`config.mk`:
```
export PLATFORM = ihp-sg13g2
export DESIGN_NAME = mac_dot_sequencer
export DESIGN_NICKNAME = d
export VERILOG_FILES = /design/src/rtl/mac_seq_pkg.sv /design/src/rtl/mac_dot_sequencer.sv
export SDC_FILE = /design/constraint.sdc
export NUM_CORES = 1
export LEC_CHECK = 0
export BUFFER_PORTS_ARGS = -buffer_cell sg13g2_buf_4
export CAP_MARGIN = 10
export CORE_ASPECT_RATIO = 1.75
export CORE_MARGIN = 22
export CORE_UTILIZATION = 45
export DETAILED_ROUTE_END_ITERATION = 8
export HOLD_SLACK_MARGIN = 0.02
export PLACE_DENSITY = 0.86
export SYNTH_ARGS = -nofsm -noshare
export SYNTH_HDL_FRONTEND = slang
export SYNTH_SLANG_ARGS = --single-unit
```
`constraint.sdc`:
```
create_clock -name clk -period 1.5 [get_ports clk]
set_clock_uncertainty 0.15 [all_clocks]
set_input_delay 0.075 -clock clk [delete_from_list [all_inputs] [get_ports clk]]
set_output_delay 0.075 -clock clk [all_outputs]
set_load 0.02 [all_outputs]
```
`src/rtl/mac_seq_pkg.sv`:
```
// ============================================================================
// Module  : mac_seq_pkg
// Brief   : Shared constants for the MAC dot-product sequencer: FSM state
//           encoding and operand/accumulator widths.
// Revision: 1.0 - initial release
// ============================================================================
`default_nettype none

package mac_seq_pkg;

  localparam int OPND_W = 8;
  localparam int ACC_W  = 16;

  // Sequencer FSM encoding (3-bit, kept as plain constants for legacy tools)
  localparam logic [2:0] IDLE    = 3'd0;
  localparam logic [2:0] CLEAR   = 3'd1;
  localparam logic [2:0] RUN     = 3'd2;
  localparam logic [2:0] DRAIN   = 3'd3;
  localparam logic [2:0] CAPTURE = 3'd4;
  localparam logic [2:0] OUT     = 3'd5;

endpackage : mac_seq_pkg

`default_nettype wire

```
`src/rtl/mac_dot_sequencer.sv`:
```
// ============================================================================
// Module  : mac_dot_sequencer
// Brief   : Drives the 8x8 signed MAC through one dot product of LEN operand
//           pairs: clears the accumulator, streams pairs from a valid/ready
//           source into start/A/B, then presents the 16-bit result on a
//           valid/ready output.
// Options : MAC_DOT_SEQ_AUTOSTART_EN - when defined, a consumed result loops
//           straight back to CLEAR (continuous mode) instead of IDLE.
// Revision: 1.0 - initial release
// ============================================================================
`default_nettype none

module mac_dot_sequencer
  import mac_seq_pkg::*;
#(
  parameter int LEN   = 8,
  parameter int CNT_W = 4
) (
  input  logic              clk,
  input  logic              rst,
  input  logic              go,
  output logic              busy,
  input  logic              in_valid,
  output logic              in_ready,
  input  logic [OPND_W-1:0] in_a,
  input  logic [OPND_W-1:0] in_b,
  output logic              mac_clr,
  output logic              mac_start,
  output logic [OPND_W-1:0] mac_a,
  output logic [OPND_W-1:0] mac_b,
  input  logic [ACC_W-1:0]  mac_result,
  output logic              out_valid,
  input  logic              out_ready,
  output logic [ACC_W-1:0]  out_data
);

  // Count value of the final pair of a vector
  localparam logic [CNT_W-1:0] LAST_CNT = CNT_W'(LEN - 1);

  logic [2:0]        state_q,     state_d;
  logic [CNT_W-1:0]  count_q,     count_d;
  logic              mac_clr_q,   mac_clr_d;
  logic              mac_start_q, mac_start_d;
  logic [OPND_W-1:0] mac_a_q,     mac_a_d;
  logic [OPND_W-1:0] mac_b_q,     mac_b_d;
  logic              out_valid_q, out_valid_d;
  logic [ACC_W-1:0]  out_data_q,  out_data_d;
  logic              hs_w;

  assign in_ready  = (state_q == RUN);
  assign busy      = (state_q != IDLE);
  assign hs_w      = in_valid && in_ready;

  assign mac_clr   = mac_clr_q;
  assign mac_start = mac_start_q;
  assign mac_a     = mac_a_q;
  assign mac_b     = mac_b_q;
  assign out_valid = out_valid_q;
  assign out_data  = out_data_q;

  // Next-state logic: FSM, element counter and registered MAC/output drives
  always_comb begin
    state_d     = state_q;
    count_d     = count_q;
    mac_clr_d   = 1'b0;          // high only for the cycle spent in CLEAR
    mac_start_d = mac_start_q;
    mac_a_d     = mac_a_q;
    mac_b_d     = mac_b_q;
    out_valid_d = out_valid_q;
    out_data_d  = out_data_q;
    case (state_q)
      IDLE: begin
        if (go) begin
          state_d   = CLEAR;
          mac_clr_d = 1'b1;
        end
      end
      CLEAR: begin
        count_d     = '0;
        mac_start_d = 1'b0;
        state_d     = RUN;
      end
      RUN: begin
        if (hs_w) begin
          mac_a_d     = in_a;
          mac_b_d     = in_b;
          mac_start_d = 1'b1;
          count_d     = count_q + CNT_W'(1);
          if (count_q == LAST_CNT) begin
            state_d = DRAIN;
          end
        end else begin
          // Bubble: the accumulator must hold
          mac_start_d = 1'b0;
        end
      end
      DRAIN: begin
        // The MAC adds the last pair on this edge
        mac_start_d = 1'b0;
        state_d     = CAPTURE;
      end
      CAPTURE: begin
        out_data_d  = mac_result;
        out_valid_d = 1'b1;
        state_d     = OUT;
      end
      OUT: begin
        if (out_ready) begin
          out_valid_d = 1'b0;
`ifdef MAC_DOT_SEQ_AUTOSTART_EN
          state_d   = CLEAR;
          mac_clr_d = 1'b1;
`else
          state_d   = IDLE;
`endif
        end
      end
      default: begin
        state_d = IDLE;
      end
    endcase
  end

  // State registers with asynchronous reset; a reset drops any partial vector
  always_ff @(posedge clk or posedge rst) begin
    if (rst) begin
      state_q     <= IDLE;
      count_q     <= '0;
      mac_clr_q   <= 1'b0;
      mac_start_q <= 1'b0;
      mac_a_q     <= '0;
      mac_b_q     <= '0;
      out_valid_q <= 1'b0;
      out_data_q  <= '0;
    end else begin
      state_q     <= state_d;
      count_q     <= count_d;
      mac_clr_q   <= mac_clr_d;
      mac_start_q <= mac_start_d;
      mac_a_q     <= mac_a_d;
      mac_b_q     <= mac_b_d;
      out_valid_q <= out_valid_d;
      out_data_q  <= out_data_d;
    end
  end

endmodule : mac_dot_sequencer

`default_nettype wire
```
# Word-level counts from Yosys, hierarchy flattened
# Cells that the tools add are included.
[op_classes]
addsub = 1
n_eq_ne = 10
n_mux = 13
n_reduce_logical = 11
[ops]
columns = ["operator", "count"]
rows = [
  ["case mux 3 bit (6 select lines)", 1],
  ["2-to-1 mux 3 bit", 4],
  ["case mux 4 bit (2 select lines)", 1],
  ["equality test 3 x 2 -> 1 bit, second input constant", 2],
  ["equality test 3 bit, second input constant", 2],
  ["AND reduction 2 bit", 3],
  ["nonzero test 2 bit", 3],
  ["adder 4 x 1 -> 4 bit, second input constant", 1],
  ["equality test 4 x 3 -> 1 bit, second input constant", 1],
  ["2-to-1 mux 1 bit", 4],
  ["2-to-1 mux 4 bit", 1],
  ["inequality test 2 x 1 -> 1 bit, second input constant", 2],
  ["inequality test 2 bit, second input constant", 2],
  ["case mux 1 bit (2 select lines)", 2],
  ["AND reduction 4 bit", 1],
  ["equality test 3 x 1 -> 1 bit, second input constant", 1],
  ["logical NOT 3 bit", 1],
  ["nonzero test 3 bit", 1],
  ["OR reduction 2 bit", 1],
  ["logical AND 1 bit", 1],
]
[totals]
register_bits = 42
out_inout_bits = 37
word_cells = 43

# Longest topological paths before layout
# Gate-level depths: netlist (run 1).
[depth]
word_depth = 4
ltp_mapped = 6
ltp_nobuf = 3

# Least setup slack after synthesis (run 1)
# No wires, ideal clock.
[synth_timing]
path_kind = "register to register"
from = "reg state_q[2]"
to = "reg mac_a_q[0], in the netlist mac_a[0]"
setup_ns = 0.122
arrival_ns = 0.840
required_ns = 1.228
setup_slack_ns = 0.388
path_stages_with_launch = 5
n_path_buf = 1
cell_sequence = "dfrbpq_1 > nand2b_2 > nor3_2 > buf_8 > mux2_1"
[synth_via]
elab_chain_len = 3
[synth_rtl]
columns = ["item", "line", "rtl"]
rows = [
  ["from (decl)", "mac_dot_sequencer.sv:40", "logic [2:0] state_q, state_d;"],
  ["from (signal assigned)", "mac_dot_sequencer.sv:136", "state_q <= state_d;"],
  ["equality test 3 x 2 -> 1 bit *", "mac_dot_sequencer.sv:50, mac_dot_sequencer.sv:71", ""],
  ["logical AND 1 bit", "mac_dot_sequencer.sv:52", "assign hs_w = in_valid && in_ready;"],
  ["AND reduction 2 bit (no source line) *", "n/a", ""],
  ["to (signal assigned)", "mac_dot_sequencer.sv:140", "mac_a_q <= mac_a_d;"],
  ["to (decl)", "mac_dot_sequencer.sv:44", "logic [OPND_W-1:0] mac_a_q, mac_a_d;"],
]
# Every way passes the cells marked *; elsewhere a longest branch is shown, timed or not.
# A chain may end at the register's enable or synchronous reset.

# Worst setup path in the final report (run 1)
[layout_timing]
from = "reg state_q[1]"
to = "reg state_q[0]"
[layout_via]
elab_chain_len = 4
[layout_rtl]
columns = ["item", "line"]
rows = [
  ["equality test 3 x 2 -> 1 bit", "mac_dot_sequencer.sv:50, mac_dot_sequencer.sv:71"],
  ["logical AND 1 bit", "mac_dot_sequencer.sv:52"],
  ["inequality test 2 x 1 -> 1 bit (no source line)", "n/a"],
  ["AND reduction 4 bit (no source line)", "n/a"],
]
# Several ways; a longest one is shown, not always the timed one.

==> out/metrics.yaml, run 1 <==
timing:
  fanout_violations: 0
  tns_ns: 0
  finalSetupViolations: 0
  tightest_slew_ns: 0.254
  hold_viol: 0
  post-route-min-period_ns: 1.31
  max_slew_margin_pct: 89.9
  max_freq_mhz: 762
  maxSlewViolCount: 0
  holdWs_ns: 0.0703
  rsz0062_at_grt: "no"
  post-route-period-util_pct: 87.5
  setup_ws_ns: 0.188
placement:
  dp_hpwl_mm: 5.85
  portBuffers: 73
  dpl.cell_count: 222
  place_ws_ns: 0.251
  place_congestion: 0.558
power:
  switching_share_pct: 27.4
  combPwrFrac_pct: 38.1
  power_density_nw_per_um2: 949
  finalPower_mw: 4.86
  p_leak_nw: 174
  pwr-share-seq_pct: 51.7
  pwr-share-clk_pct: 10.3
  p_int_mw: 3.53
  peakVddDrop_mv: 6.60
  switchingPower_mw: 1.33
worst_setup_path:
  crit_chain: "buf_1 > nand4_1 > or4_1 > o21ai_1 > dlygate4sd3_1"
  crit_type: "flip-flop to flip-flop"
  cp-start-kind: "flip-flop"
  critPathMaxStageDelay_ns: 0.37
  endpoint_kind: "flip-flop"
  crit_family: "buffers and inverters"
  crit_arrival_ns: 1.27
  crit_buf_inv: 2
  required_ns: 1.46
  crit_fanout: 8
  cp_slowest_cell: "dlygate4sd3_1"
synthesis:
  ys_seq_elements: 42
  synth_area_leader_cell: "dfrbpq_1"
  muxShareOfSynthArea_pct: 17.8
  synthSimpleGateAreaFrac_pct: 10.3
  ys_warn_count: 1
  synthCells: 139
  netlist_area_um2: 3260
  synth-xor-area-share_pct: 0.445
  ys_types: 27
  ys_seq_area_share_pct: 63.0
  synth_comb_area_leader: "multiplexers"
  synthTopCellsByArea: "dfrbpq_1 (63%), mux2_1 (18%), nor2b_1 (1.7%)"
  syn_nets: 176
  synthFlopType: "dfrbpq_1"
  syn_area_per_cell_um2: 23.5
  synth_compound_area_share_pct: 4.33
  yosysTopAreaCellShare_pct: 63.0
routing:
  drt_pass1_iterations: 4
  drtAntennaViolNets: 0
  drt_iter0_drc: 66
  via_per_inst: 5.41
  wl_per_cell_um: 29.8
  vias: 1476
  drc: 0
  wirelength_mm: 8.13
clock_tree:
  cts.path.max_buffers: 2
  ctsHoldBuffers: 36
  cts_tree: "built"
  htree_levels: 3
  postCtsSetupBuffers: 0
  root_buffer: "buf_4"
  cts_made_buffers: 9
  post_cts_resized: 0
  clkSinkCount: 42
  clk_pin_slew_worst_paths_ns: 0.04
  clk_latency_ns: 0.22
die:
  initial_utilization_pct: 46.6
  die_w_um: 108
  core_um2: 7000
  die_h_um: 157
  rows: 29
  nWellTaps: 0
  ioPinCount: 74
  die_area_um2: 17000
flow_run:
  maxCapViolCount: 0
run_status:
  status: "completed"
grt:
  grtUsagemetal4_pct: 0
  grt-ovfl-total: 0
  grt_most_used_layer: "Metal2"
  grt.metal3_usage_pct: 8.59
  grt_max_degree: 9
  grt_pass1_wl_mm: 11.9
  antenna_found_initial: 0
  grtUsagemetal2_pct: 20.7
  grt.total_usage_pct: 6.85
  grt_pass1_vias: 1567
layout:
  final_cells: 273
  antennaDiodeCount: 0
  layout-drive-gt1-share_pct: 32.6
  final_nets: 306
  syn_to_final_growth_pct: 57.0
worst_hold_path:
  hold_class: "input pin to asynchronous set/reset pin"
flip-flops by register name (all words and copies together), names as in the netlist:
signal / cells
count_q: 4
mac_start: 1
out_valid: 1
mac_b: 8
mac_a: 8
state_q: 3
mac_clr: 1
out_data: 16
through the flow:
stage          utilization [%]  instance area, um^2
6_report                  73.2                 5120
5_1_grt                   73.2                 5120
4_1_cts                   73.2                 5120
3_5_place_dp              62.5                 4370
3_3_place_gp              62.5                 4370
2_1_floorplan                -                 3260
placed cells by master, fill, tap and decap left out, types with 2 or more instances in the layout:
cell type and n:
nor2_1 6, inv_1 14, a21oi_1 3, nand3b_1 2, buf_2 4, nand3_1 4
dlygate4sd3_1 36, nor2b_1 6, mux2_1 32, buf_4 83, a22oi_1 3, o21ai_1 6
nand4_1 3, dfrbpq_1 42, and2_1 2, nand2b_1 2, buf_1 12, nand2_1 3
kinds of logic after synthesis:
| family | after synthesis |
|---|---|
| AOI/OAI and AO/OA | 14 |
| buffers and inverters | 15 |
| muxes | 32 |
| DFF | 42 |
| xor gates and xnor gates | 1 |
| and+or+nand+nor | 35 |
layer usage:
metal | wire [um] | up-vias
Metal1 | - | 779
Metal2 | 5060 | 680
Metal3 | 2990 | 17
Metal4 | 79 | 0
Metal5 | 0 | -
final timing paths:
| check | from | to | slack (ns) | depth (start not counted) |
|---|---|---|---|---|
| worst max-delay path | state_q[1] | state_q[0] | 0.19 | 5 |
| worst min-delay path | rst | mac_b[4] | 0.07 | 2 |
| worst max register to register | state_q[1] | state_q[0] | 0.19 | 5 |
| worst min register to register | mac_start | mac_start | 0.16 | 2 |
| max in group asynchronous | rst | out_data[10] | 0.77 | 4 |
| min in group clk | mac_start | mac_start | 0.16 | 2 |
synthesized netlist by cell type, types with 2 or more instances:
cell type,count
dfrbpq_1,42
nand4_1,3
nand3b_1,2
nand3_1,4
a21oi_1,3
a22oi_1,3
and2_1,2
nand2b_1,2
inv_1,8
o21ai_1,6
mux2_1,32
buf_4,3
buf_1,3
nand2_1,3
nor2_1,6
nor2b_1,6
power by group through the flow:
stage / logic (mW) / clock network (mW) / registers (mW)
2_1_floorplan: 0.738 / 0 / 2.71
3_3_place_gp: 1.73 / 0 / 2.51
3_5_place_dp: 1.76 / 0 / 2.53
4_1_cts: 1.85 / 0.497 / 2.51
5_1_grt: 1.97 / 0.559 / 2.55
6_report: 1.85 / 0.500 / 2.51
cell type report:
class | count | area (um^2)
sequential | 42 | 2060
clock inverter | 6 | 32.7
timing repair buffer | 126 | 1790
clock buffer | 9 | 131
multi-input combinational | 82 | 1070
fill | 274 | 1870
inverter | 8 | 43.5
(Power assumes the default switching activity.)
==> inputs of run 2 (changes only) <==
==> constraint.sdc (replaced) <==
create_clock -name clk -period 1.5 [get_ports clk]
set_clock_uncertainty 0.15 [all_clocks]
set_input_delay 0.225 -clock clk [delete_from_list [all_inputs] [get_ports clk]]
set_output_delay 0.225 -clock clk [all_outputs]
set_load 0.02 [all_outputs]
==> out/metrics.yaml, run 2 (synthesized netlist as in run 1, its figures left out) <==
run_status:
  status: "completed"
power:
  pwr-share-seq_pct: 52.1
  combPwrFrac_pct: 37.6
  p_int_mw: 3.50
  switching_share_pct: 27.4
  peakVddDrop_mv: 6.54
  power_density_nw_per_um2: 987
  pwr-share-clk_pct: 10.3
  p_leak_nw: 180
  switchingPower_mw: 1.32
worst_hold_path:
  hold_class: "input pin to flip-flop"
  hp-start: "mac_result[8]"
  hold_end: "out_data[8]"
  hold_depth: 2
worst_setup_path:
  crit_type: "flip-flop to output port"
  crit_chain: "buf_1 > buf_2 > nor3_1 > buf_4"
  r2r-start: "state_q[0]"
  required_ns: 1.12
  crit_fanout: 8
  cp-start-kind: "flip-flop"
  critPathMaxStageDelay_ns: 0.23
  crit_arrival_ns: 1.02
  rrSetupSlack_ns: 0.25
  rr_worst_depth: 4
  cp_slowest_cell: "dfrbpq_1"
  endpoint_kind: "output port"
  r2r-end: "out_data[12]"
die:
  core_um2: 7000
  die_area_um2: 17000
  nWellTaps: 0
  die_w_um: 108
  ioPinCount: 74
  initial_utilization_pct: 46.6
  rows: 29
  die_h_um: 157
timing:
  maxSlewViolCount: 0
  hold_viol: 0
  rsz0062_at_grt: "no"
  tightest_slew_ns: 0.255
  max_freq_mhz: 717
  post-route-period-util_pct: 92.9
  post-route-min-period_ns: 1.39
  holdWs_ns: 0.0335
  max_slew_margin_pct: 89.8
  finalSetupViolations: 0
  fanout_violations: 0
  tns_ns: 0
clock_tree:
  clk_latency_ns: 0.23
  htree_levels: 3
  root_buffer: "buf_4"
  postCtsSetupBuffers: 0
  cts_tree: "built"
  cts.path.max_buffers: 2
  clkSinkCount: 42
  clk_pin_slew_worst_paths_ns: 0.04
  cts_made_buffers: 9
layout:
  design_area_um2: 4890
  layout-drive-gt1-share_pct: 35.4
  largest_reg_flops: 16
  final_util_pct: 69.8
  antennaDiodeCount: 0
  final_nets: 290
  mostFrequentLayoutCell: "buf_4"
  syn_to_final_growth_pct: 49.7
  final_cell_mix: "buf_4 (84), dfrbpq_1 (42), mux2_1 (32)"
  final_cells: 257
placement:
  dpl.cell_count: 222
  portBuffers: 73
  placed_area_um2: 4390
  dp_hpwl_mm: 5.74
  place_congestion: 0.552
routing:
  via_per_inst: 5.63
  wl_metal4_um: 174
  wirelength_mm: 7.73
  vias: 1446
  drc: 0
  wl_metal2_mm: 4.68
  wl_per_cell_um: 30.1
  drt_iter0_drc: 97
  drtAntennaViolNets: 0
  wl_metal3_mm: 2.87
  drt_pass1_iterations: 4
flow_run:
  maxCapViolCount: 0
grt:
  grt-ovfl-total: 0
  grt_pass1_wl_mm: 10.2
  antenna_found_initial: 0
  grt.total_usage_pct: 5.91
  grt_pass1_vias: 1379
  grt_max_degree: 9
run 2: changes by cell type in the layout (fill, tap and decap cells not counted):
cell           delta
buf_4             +1
buf_1             -2
buf_8             +1
dlygate4sd3_1    -16
run 2: cell type report:
cell class / count / area [um^2]
clock buffer: 9 / 131
clock inverter: 6 / 32.7
fill: 299 / 2110
inverter: 8 / 43.5
multi-input combinational: 82 / 1070
sequential: 42 / 2060
timing repair buffer: 110 / 1550
run 2: power by group through the flow:
stage | clock network (mW) | logic (mW) | registers [mW]
after floorplan | 0 | 0.738 | 2.71
after global placement | 0 | 1.74 | 2.51
after detailed placement | 0 | 1.77 | 2.53
after CTS | 0.501 | 1.78 | 2.51
after global routing | 0.558 | 1.93 | 2.56
final | 0.497 | 1.81 | 2.51
run 2: timing repair:
action	in CTS	in global routing
hold endpoints to repair	1	19
hold buffers	1	19
resized for setup	0	1
endpoints found under the setup margin	0	1
run 2: worst max path at each step:
stage	from	end	slack, ns	depth (start not counted)
finish	state_q[0]	in_ready	0.11	4
floorplan	rst	count_q[0]	0.19	1
detailed placement	state_q[0]	out_data[15]	0.25	4
global placement	in_valid	mac_a[7]	0.28	5
CTS	state_q[0]	in_ready	0.06	4
global route	state_q[0]	in_ready	0.02	4
run 2: per-stage QoR:
step | total power, mW | worst slack [ns]
after floorplan | 3.45 | 0.185
after global placement | 4.25 | 0.283
after detailed placement | 4.30 | 0.254
after CTS | 4.79 | 0.0609
after global routing | 5.04 | 0.0219
final | 4.82 | 0.106
run 2: metal layers:
layer	part of all wire, %	global-route usage, %
Metal4	2.3	0
Metal2	61	17.0
Metal3	37	8.05
Metal5	0	0
run 2: critical path: cells and delay by family (launching register included):
family	cells	cell delay (ns)
buf+inv	3	0.43
flops	1	0.23
simple gates	1	0.12
==> inputs of run 3 (changes only) <==
==> constraint.sdc (replaced) <==
create_clock -name clk -period 1.5 [get_ports clk]
set_clock_uncertainty 0.15 [all_clocks]
set_input_delay 0.3 -clock clk [delete_from_list [all_inputs] [get_ports clk]]
set_output_delay 0.3 -clock clk [all_outputs]
set_load 0.02 [all_outputs]
==> out/metrics.yaml, run 3 (synthesized netlist as in run 1, its figures left out) <==
grt:
  grt_max_degree: 9
  grt.total_usage_pct: 5.79
  grt_pass1_wl_mm: 10.2
  antenna_found_initial: 0
  grt_pass1_vias: 1421
  grt-ovfl-total: 0
worst_setup_path:
  crit_fanout: 7
  endpoint_kind: "output port"
  crit_type: "flip-flop to output port"
  rrSetupSlack_ns: 0.28
  cp-start-kind: "flip-flop"
  required_ns: 1.05
  crit_arrival_ns: 0.87
die:
  initial_utilization_pct: 46.6
  rows: 29
  die_h_um: 157
  core_um2: 7000
  die_w_um: 108
  die_area_um2: 17000
  ioPinCount: 74
  nWellTaps: 0
clock_tree:
  clk_pin_slew_worst_paths_ns: 0.04
  post_cts_resized: 0
  cts_made_buffers: 9
  postCtsSetupBuffers: 0
  clkSinkCount: 42
  htree_levels: 3
  root_buffer: "buf_4"
  clk_latency_ns: 0.21
  ctsHoldBuffers: 0
  cts_tree: "built"
  cts.path.max_buffers: 2
layout:
  largest_reg_flops: 16
  multi_input_area_um2: 1070
  design_area_um2: 4510
  final_util_pct: 64.4
  mostFrequentLayoutCell: "buf_4"
  ff_latch_area_um2: 2060
  syn_to_final_growth_pct: 38.1
  final_nets: 267
  num-fill-cells: 345
  final_cells: 234
  antennaDiodeCount: 0
  layout-drive-gt1-share_pct: 36.8
  final_cell_mix: "buf_4 (83), dfrbpq_1 (42), mux2_1 (32)"
routing:
  drt_iter0_drc: 61
  wl_metal4_um: 22
  wirelength_mm: 6.71
  wl_metal3_mm: 2.68
  wl_per_cell_um: 28.7
  vias: 1284
  top_layer: "Metal4"
  via_per_inst: 5.49
  drt_pass1_iterations: 4
  drc: 0
  drtAntennaViolNets: 0
  wl_metal2_mm: 4.01
placement:
  place_ws_ns: 0.219
  dpl.cell_count: 219
  placed_area_um2: 4350
  portBuffers: 73
  place_congestion: 0.559
  dp_hpwl_mm: 5.75
timing:
  finalSetupViolations: 0
  post-route-period-util_pct: 87.8
  setup_ws_ns: 0.182
  post-route-min-period_ns: 1.32
  max_freq_mhz: 759
  rsz0062_at_grt: "no"
  tns_ns: 0
  maxSlewViolCount: 0
  fanout_violations: 0
  tightest_slew_ns: 0.231
  max_slew_margin_pct: 90.8
  hold_viol: 0
  holdWs_ns: 0.0980
power:
  finalPower_mw: 4.70
  power_density_nw_per_um2: 1040
  p_leak_nw: 191
  peakVddDrop_mv: 11.1
worst_hold_path:
  hold_class: "input pin to flip-flop"
run_status:
  status: "completed"
flow_run:
  maxCapViolCount: 0
-- run 3: cell count changes in the layout (fill, tap and decap cells not counted), sizes merged --
cell / delta
dlygate4sd3: -20
buf: -3
-- run 3: area by class of cell --
type                            count  area share, %
Sequential cell                    42           45.6
Timing Repair Buffer               87           26.0
Multi-Input combinational cell     82           23.8
Clock buffer                        9           2.90
Inverter                            8          0.966
Clock inverter                      6          0.724
-- run 3: worst paths after layout --
kind | start | end | cells after the start
min in group asynchronous | rst | out_data[0] | 2
setup reg to reg | state_q[1] | mac_b[2] | 4
max in group asynchronous | rst | mac_b[7] | 4
setup / recovery | state_q[0] | in_ready | 3
hold reg to reg | mac_start | mac_start | 2
hold / removal | go | mac_clr | 2
-- run 3: report_power, final --
part	internal, mW	switching, mW
clock	0.232	0.240
sequential	2.27	0.239
combinational	0.954	0.762
total	3.46	1.24
-- run 3: per-layer routing --
metal,global-route usage [%],vias up
Metal1,-,704
Metal4,0,0
Metal2,16.3,569
Metal3,8.15,11
Metal5,0,-
-- run 3: critical path, stage by stage (launching register included) --
cell	delay, ns
dfrbpq_1	0.22
buf_1	0.15
nor3_1	0.14
buf_4	0.14
